**src/rtl/vending_controller_param.sv**
```systemverilog
// Single-product vending controller.
// Accumulates 5/10/25c coin pulses up to MAX_CREDIT, vends once credit reaches PRICE,
// then pays change greedily (25/10/5) one coin per valid/ready handshake to the hopper.
// Adds cancel, inactivity refund, overflow rejection and hopper back-pressure.
//
// Ports:
//   clk_i          clock, rising edge
//   rst_ni         asynchronous active-low reset
//   c5_i/c10_i/c25_i single-cycle coin pulses (edge-detected upstream)
//   cancel_i       single-cycle refund request (honoured in COLLECT only)
//   item_taken_i   level, customer removed the item
//   chg_ready_i    hopper accepts the presented change coin
//   dispense_o     item-release level
//   chg_valid_o    change coin presented
//   chg_coin_o     00 none, 01 5c, 10 10c, 11 25c
//   credit_o       credit in cents; remaining change while paying out
//   coin_reject_o  one-cycle pulse, return the physical coin
//   busy_o         high while vending or paying change
module vending_controller_param #(
  parameter int unsigned PRICE       = 35,
  parameter int unsigned MAX_CREDIT  = 95,
  parameter int unsigned AMT_W       = 8,
  parameter int unsigned TIMEOUT_CYC = 100_000_000
) (
  input  logic             clk_i,
  input  logic             rst_ni,
  input  logic             c5_i,
  input  logic             c10_i,
  input  logic             c25_i,
  input  logic             cancel_i,
  input  logic             item_taken_i,
  input  logic             chg_ready_i,
  output logic             dispense_o,
  output logic             chg_valid_o,
  output logic [1:0]       chg_coin_o,
  output logic [AMT_W-1:0] credit_o,
  output logic             coin_reject_o,
  output logic             busy_o
);

  localparam int unsigned SumW = AMT_W + 1;

  typedef logic [AMT_W-1:0] amt_t;
  typedef logic [SumW-1:0]  sum_t;

  localparam sum_t        PriceS  = sum_t'(PRICE);
  localparam sum_t        MaxS    = sum_t'(MAX_CREDIT);
  localparam logic [31:0] TmrLast = 32'(TIMEOUT_CYC - 1);

  localparam logic [1:0] CoinNone = 2'b00;
  localparam logic [1:0] Coin5    = 2'b01;
  localparam logic [1:0] Coin10   = 2'b10;
  localparam logic [1:0] Coin25   = 2'b11;

  typedef enum logic [1:0] {StIdle, StCollect, StVend, StChange} state_e;

  state_e      state_q, state_d;
  amt_t        credit_q, credit_d;
  amt_t        change_q, change_d;
  logic [31:0] tmr_q, tmr_d;
  logic        dispense_q, dispense_d;
  logic        chg_valid_q, chg_valid_d;
  logic [1:0]  chg_coin_q, chg_coin_d;
  logic        coin_reject_q, coin_reject_d;
  logic        busy_q, busy_d;

  logic        coin_any, coin_multi, refund;
  sum_t        coin_val, sum;
  amt_t        rem;

  // Largest coin not exceeding the amount; amounts are always multiples of 5.
  function automatic logic [1:0] greedy_code(input amt_t amt);
    if (amt >= amt_t'(25)) begin
      return Coin25;
    end else if (amt >= amt_t'(10)) begin
      return Coin10;
    end else begin
      return Coin5;
    end
  endfunction

  function automatic amt_t code_value(input logic [1:0] code);
    case (code)
      Coin5:   return amt_t'(5);
      Coin10:  return amt_t'(10);
      Coin25:  return amt_t'(25);
      default: return amt_t'(0);
    endcase
  endfunction

  always_comb begin
    coin_any   = c5_i | c10_i | c25_i;
    coin_multi = (c5_i & c10_i) | (c5_i & c25_i) | (c10_i & c25_i);
    if (c25_i) begin
      coin_val = sum_t'(25);
    end else if (c10_i) begin
      coin_val = sum_t'(10);
    end else if (c5_i) begin
      coin_val = sum_t'(5);
    end else begin
      coin_val = '0;
    end
    sum    = {1'b0, credit_q} + coin_val;
    // Inactivity timeout is treated exactly like a cancel.
    refund = (state_q == StCollect) && (cancel_i || (tmr_q == TmrLast));
  end

  always_comb begin
    state_d       = state_q;
    credit_d      = credit_q;
    change_d      = change_q;
    tmr_d         = tmr_q;
    dispense_d    = dispense_q;
    chg_valid_d   = chg_valid_q;
    chg_coin_d    = chg_coin_q;
    coin_reject_d = 1'b0;
    rem           = '0;

    unique case (state_q)
      StIdle, StCollect: begin
        if (state_q == StCollect) begin
          tmr_d = tmr_q + 32'd1;
        end
        if (refund) begin
          // Cancel beats a coin arriving in the same cycle.
          coin_reject_d = coin_any;
          state_d       = StChange;
          chg_valid_d   = 1'b1;
          chg_coin_d    = greedy_code(credit_q);
          tmr_d         = '0;
        end else if (coin_any) begin
          coin_reject_d = coin_multi;
          if (sum > MaxS) begin
            coin_reject_d = 1'b1;
          end else begin
            credit_d = sum[AMT_W-1:0];
            tmr_d    = '0;
            if (sum < PriceS) begin
              state_d = StCollect;
            end else begin
              state_d    = StVend;
              change_d   = amt_t'(sum - PriceS);
              dispense_d = 1'b1;
            end
          end
        end
      end

      StVend: begin
        coin_reject_d = coin_any;
        if (item_taken_i) begin
          dispense_d = 1'b0;
          change_d   = '0;
          if (change_q != '0) begin
            state_d     = StChange;
            credit_d    = change_q;
            chg_valid_d = 1'b1;
            chg_coin_d  = greedy_code(change_q);
          end else begin
            state_d  = StIdle;
            credit_d = '0;
          end
        end
      end

      StChange: begin
        coin_reject_d = coin_any;
        // credit_q holds the change still owed while in this state.
        if (chg_valid_q && chg_ready_i) begin
          rem = credit_q - code_value(chg_coin_q);
          if (rem == '0) begin
            state_d     = StIdle;
            credit_d    = '0;
            chg_valid_d = 1'b0;
            chg_coin_d  = CoinNone;
          end else begin
            credit_d   = rem;
            chg_coin_d = greedy_code(rem);
          end
        end
      end

      default: begin
        state_d = StIdle;
      end
    endcase

    busy_d = (state_d == StVend) || (state_d == StChange);
  end

  always_ff @(posedge clk_i or negedge rst_ni) begin
    if (!rst_ni) begin
      state_q       <= StIdle;
      credit_q      <= '0;
      change_q      <= '0;
      tmr_q         <= '0;
      dispense_q    <= 1'b0;
      chg_valid_q   <= 1'b0;
      chg_coin_q    <= CoinNone;
      coin_reject_q <= 1'b0;
      busy_q        <= 1'b0;
    end else begin
      state_q       <= state_d;
      credit_q      <= credit_d;
      change_q      <= change_d;
      tmr_q         <= tmr_d;
      dispense_q    <= dispense_d;
      chg_valid_q   <= chg_valid_d;
      chg_coin_q    <= chg_coin_d;
      coin_reject_q <= coin_reject_d;
      busy_q        <= busy_d;
    end
  end

  assign dispense_o    = dispense_q;
  assign chg_valid_o   = chg_valid_q;
  assign chg_coin_o    = chg_coin_q;
  assign credit_o      = credit_q;
  assign coin_reject_o = coin_reject_q;
  assign busy_o        = busy_q;

endmodule
```
**config.mk**
```make
export PLATFORM = ihp-sg13g2
export DESIGN_NAME = vending_controller_param
export DESIGN_NICKNAME = d
export VERILOG_FILES = /design/src/rtl/vending_controller_param.sv
export SDC_FILE = /design/constraint.sdc
export NUM_CORES = 1
export LEC_CHECK = 0
export ABC_AREA = 1
export BUFFER_PORTS_ARGS = -buffer_cell sg13g2_buf_2
export CAP_MARGIN = 5
export CORE_UTILIZATION = 35
export CTS_BUF_LIST = sg13g2_buf_8
export CTS_CLUSTER_DIAMETER = 100
export DETAILED_ROUTE_END_ITERATION = 10
export GPL_TIMING_DRIVEN = 0
export SLEW_MARGIN = 5
export SYNTH_ARGS = -nofsm -noshare
export SYNTH_HDL_FRONTEND = slang
export SYNTH_SLANG_ARGS = --single-unit
```
**constraint.sdc**
```tcl
create_clock -name clk_i -period 2.5 [get_ports clk_i]
set_input_delay 0.5 -clock clk_i [delete_from_list [all_inputs] [get_ports clk_i]]
set_output_delay 0.5 -clock clk_i [all_outputs]
set_load 0.01 [all_outputs]
```
# Word level (Yosys, flattened, before mapping)
# Cells that the tools add are included.
# totals
regBits,56
# classes
n_reduce_logical,14
bitwise_logic,7
n_mux,61
order_cmp,8
eq_ne,18
add_sub_neg,4
# ops
op,n
32-bit two-way mux,4
8-bit two-way mux,14
2-bit two-way mux,19
32-bit by 1-bit adder with 32-bit output (second input constant),1
32-bit by 27-bit equality test with 1-bit output (second input constant),1
8-bit by 4-bit greater-or-equal comparator with 1-bit output (second input constant),3
8-bit by 5-bit greater-or-equal comparator with 1-bit output (second input constant),3
8-bit one-hot mux with 3 select lines,1
2-bit inequality test (second input constant),9
8-bit one-hot mux with 2 select lines,1
5-bit one-hot mux with 3 select lines,1
1-bit two-way mux,13
2-bit equality test (second input constant),6
2-bit one-hot mux with 3 select lines,2
5-bit AND reduction,2
8-bit by 9-bit adder with 9-bit output,1
9-bit by 7-bit greater-than comparator with 1-bit output (second input constant),1
9-bit by 6-bit < comparator with 1-bit output (second input constant),1
9-bit two-way mux,1
8-bit logical NOT,1
8-bit nonzero test,1
8-bit by 6-bit subtractor with 8-bit output (second input constant),1
8-bit subtractor,1
6-bit AND reduction,1
13 further kinds,23

# Longest topological paths before layout
# depth
depth_word,12
mapped_depth,18
depth_no_buf,17

# Worst setup path before layout
# OpenSTA, ideal clock, no wires.
# synth_timing
kind,input -> register
startpoint,input port c25_i
endpoint,register tmr_q[16]
required_ns,2.371
stages,16
n_path_buf,3
setup_time_ns,0.129
t_arrival_ns,1.858
slack_ns,0.513
cell_sequence,buf_2 -> nor2_1 -> nand3_1 -> nor2b_1 -> nand2_1 -> nand2_1 -> nand2_1 -> nand3_1 -> nand2_1 -> nand3_1 -> nand2_1 -> nand2_1 -> o21ai_1 -> buf_2 -> buf_4 -> nor3_1
# synth_between
elab_chain_cells,6
# synth_lines
item,line,source
start: declaration,29,"input logic c25_i,"
9-bit two-way mux,94,if (c25_i) begin
8-bit by 9-bit adder with 9-bit output,103,"sum = {1'b0, credit_q} + coin_val;"
9-bit by 7-bit greater-than comparator with 1-bit output,133,if (sum > MaxS) begin
32-bit two-way mux,133,
32-bit two-way mux (*),131,end else if (coin_any) begin
32-bit two-way mux (*),124,if (refund) begin
end signal: assignment,206,tmr_q <= tmr_d;
end: declaration,60,"logic [31:0] tmr_q, tmr_d;"
# Mark *: on every way between the ends. The rest lies on a longest branch, timed or not.
# A chain may end at the register's enable or synchronous reset.

# Worst setup path in the final report
# layout_timing
startpoint,input port c25_i
endpoint,register tmr_q[21]
# The elaborated chain is that of the path after synthesis.

==> load_flow_metrics.sql <==
INSERT INTO impl_metrics (metric_group, metric, value, unit) VALUES
('setup_path', 'crit_path_start', 'c25_i', ''),
('setup_path', 'worst_path_max_delay_cell', 'sg13g2_buf_1', ''),
('sta', 'fanout_violations', '0', ''),
('global_route', 'antenna_found_initial', '0', ''),
('clocking', 'cts_tree', 'built', ''),
('synthesis', 'netlist.area_leader.share', '42.1', '%'),
('synthesis', 'post_synthesis_sequential_element_count', '55', ''),
('floorplanning', 'num_rows', '35', ''),
('global_route', 'grt.total_usage', '5.97', '%'),
('clocking', 'cts-root-buf', 'sg13g2_buf_8', ''),
('synthesis', 'postSynthAreaPerCell', '13.0', 'µm²'),
('routing', 'wl_per_cell', '22.4', 'µm'),
('clocking', 'cts_num_sinks', '55', ''),
('placement', 'io_buf_count', '20', ''),
('routing', 'drt_drc_violations_left', '0', ''),
('clocking', 'htree_num_levels', '3', ''),
('final_layout', 'fraction_of_layout_instances_using_a_drive_strength_above_1', '9.21', '%'),
('floorplanning', 'chipWidth', '170', 'µm'),
('setup_path', 'slowest_delay', '0.20', 'ns'),
('sta', 'timing.clock.skew', '0.00618', 'ns'),
('floorplanning', 'die-height', '170', 'µm'),
('floorplanning', 'io_pins', '22', ''),
('clocking', 'clkSlewWorstSetupHoldPaths', '0.03', 'ns'),
('routing', 'router_iterations_before_antenna_repair', '4', ''),
('placement', 'dpl.cell_count', '530', ''),
('pwr', 'ir_drop', '0.0154', 'V'),
('routing', 'postRouteWirelength', '12200', 'µm'),
('synthesis', 'synthFlopType', 'sg13g2_dfrbpq_1', ''),
('hold_path', 'worst_hold_path_type', 'register to register', ''),
('synthesis', 'post_synth_most_frequent_cells', '108 x sg13g2_nand2_1, 58 x sg13g2_inv_1, 55 x sg13g2_dfrbpq_1', ''),
('sta', 'worst_slew_pin_tran', '0.315', 'ns'),
('global_route', 'vias_in_the_first_global_route', '3275', ''),
('global_route', 'grt_start_max_net_pins', '9', ''),
('floorplanning', 'taps', '0', ''),
('setup_path', 'regToRegStartpoint', 'busy_o', ''),
('routing', 'final_antenna_net_count', '0', ''),
('global_route', 'globalRouteOverflowTotal', '0', ''),
('routing', 'drt-initial-drc-count', '181', ''),
('synthesis', 'yosys.area.top_type', 'sg13g2_dfrbpq_1', ''),
('sta', 'hold_violations', '0', ''),
('setup_path', 'crit_top_cell', 'sg13g2_nand2_1', ''),
('placement', 'dpl_cell_area', '6720', 'µm²'),
('setup_path', 'cp-end-kind', 'register', ''),
('setup_path', 'timing.critical_path.from_type', 'primary input', ''),
('setup_path', 'worst-endpoint-arrival', '2.27', 'ns'),
('synthesis', 'yosys_warnings', '1', ''),
('run_status', 'outcome', 'complete, no violations', ''),
('synthesis', 'synth_most_common_cell', 'sg13g2_nand2_1', ''),
('flow_run', 'drv_cap', '0', ''),
('sta', 'achievable-frequency', '0.451', 'GHz'),
('final_layout', 'stdcell_area', '6970', 'µm²'),
('global_route', 'wire_length_of_the_first_global_routing_pass', '20100', 'µm'),
('sta', 'timing.final.max_slew_violations', '0', ''),
('setup_path', 'endpoint', 'tmr_q[21]', ''),
('synthesis', 'postSynthNetCount', '499', ''),
('clocking', 'insertion_delay_to_the_later_sink_of_the_worst_skew_pair', '0.18', 'ns'),
('setup_path', 'critPathRequiredTime', '2.55', 'ns'),
('sta', 'timing.setup.tns', '0', 'ns'),
('floorplanning', 'design.die.area', '29000', 'µm²'),
('synthesis', 'synth.cell_area', '6400', 'µm²'),
('setup_path', 'crit_family', 'simple AND/OR/NAND/NOR gates', ''),
('setup_path', 'setup.reg_to_reg.worst_slack', '0.40', 'ns'),
('setup_path', 'timing.critical_path.depth', '17', ''),
('placement', 'gp_routability_congestion', '0.506', ''),
('final_layout', 'post_layout_nonfiller_instances', '543', ''),
('sta', 'period_minus_slack', '2.22', 'ns'),
('synthesis', 'synth.area.top_cells', 'sg13g2_dfrbpq_1 42%, sg13g2_nand2_1 12%, sg13g2_nor2_1 5.8%', ''),
('placement', 'pre_cts_slack', '0.00530', 'ns'),
('setup_path', 'reg2reg_depth', '12', ''),
('setup_path', 'timing.critical_path.buf_inv', '4', ''),
('sta', 'max-slew-margin-rel', '87.4', '%');
[power breakdown]
part	total [mW]	switching [mW]	internal, mW
logic	0.0697	0.0437	0.0259
clock network	0.487	0.220	0.267
registers	1.17	0.00754	1.16
[layout make-up]
type                       count  area (µm²)
multi-input combinational    365        3270
clock buffer                   9         212
sequential                    55        2690
fill                        1167       10900
clock inverter                 1        5.44
inverter                      58         316
timing repair buffer          42         341
buffer                        13         132
[through the flow]
stage          util (%)  hold WS (ns)
2_1_floorplan         -         0.268
6_report           39.0         0.295
3_3_place_gp       36.9         0.278
5_1_grt            39.0         0.313
3_5_place_dp       37.7         0.290
4_1_cts            38.9         0.297
[tightest hold or removal path, cell delays in order (launching register included)]
cell and delay, ns:
sg13g2_dfrbpq_1 0.18, sg13g2_a21oi_1 0.04, sg13g2_nor3_1 0.04
[repair_timing]
action	CTS	global route
setup buffers	0	3
hold buffers	0	0
setup endpoints to repair	0	27
gates resized for setup	0	2
[cells in the final DEF (no fill, tap or decap)]
cell type	netlist	layout
sg13g2_a21o_1	2	2
sg13g2_a21oi_1	29	29
sg13g2_a21oi_2	2	2
sg13g2_a221oi_1	1	1
sg13g2_a22oi_1	3	3
sg13g2_and2_1	4	4
sg13g2_and3_1	2	2
sg13g2_buf_1	6	28
sg13g2_buf_2	4	24
sg13g2_buf_4	2	2
sg13g2_buf_8	1	10
sg13g2_dfrbpq_1	55	55
sg13g2_inv_1	58	59
sg13g2_nand2_1	108	107
sg13g2_nand2_2	2	3
sg13g2_nand2b_1	16	16
sg13g2_nand2b_2	1	1
sg13g2_nand3_1	35	35
sg13g2_nand3b_1	4	4
sg13g2_nand4_1	6	6
sg13g2_nor2_1	51	50
sg13g2_nor2_2	4	5
sg13g2_nor2b_1	10	10
sg13g2_nor3_1	20	20
sg13g2_nor3_2	2	2
sg13g2_nor4_1	3	3
sg13g2_nor4_2	1	1
sg13g2_o21ai_1	35	35
sg13g2_or2_1	1	1
sg13g2_xnor2_1	19	19
sg13g2_xor2_1	4	4
[cells by family (layout without fill, tap and decap cells)]
logic type	after synthesis	after routing	synth area share, %
compound gates	72	72	10.7
simple gates	270	270	35.0
buf+inv	71	123	7.00
flops	55	55	42.1
xor+xnor	23	23	5.22
[how the worst min path moves through the flow]
stage,startpoint,endpoint,slack [ns],cells after the start
6_report,tmr_q[21],tmr_q[21],0.29,2
5_1_grt,tmr_q[21],tmr_q[21],0.31,2
2_1_floorplan,change_q[6],change_q[6],0.27,1
3_3_place_gp,tmr_q[1],tmr_q[1],0.28,2
4_1_cts,tmr_q[1],tmr_q[1],0.30,2
3_5_place_dp,tmr_q[1],tmr_q[1],0.29,2
[sequential cells by signal (all words and copies together) (netlist names)]
| register | cells |
|---|---|
| busy_o | 1 |
| change_q | 8 |
| chg_coin_o | 2 |
| chg_valid_o | 1 |
| coin_reject_o | 1 |
| credit_o | 8 |
| dispense_o | 1 |
| state_q | 1 |
| tmr_q | 32 |
[per-layer routing]
layer	vias to the layer above	routed length [µm]	global-route usage (%)
Metal1	1735	-	-
Metal2	1452	6770	15.3
Metal3	53	5150	9.25
Metal4	0	239	0
Metal5	-	0	0
No activity file was read; power rests on OpenSTA's default activity.
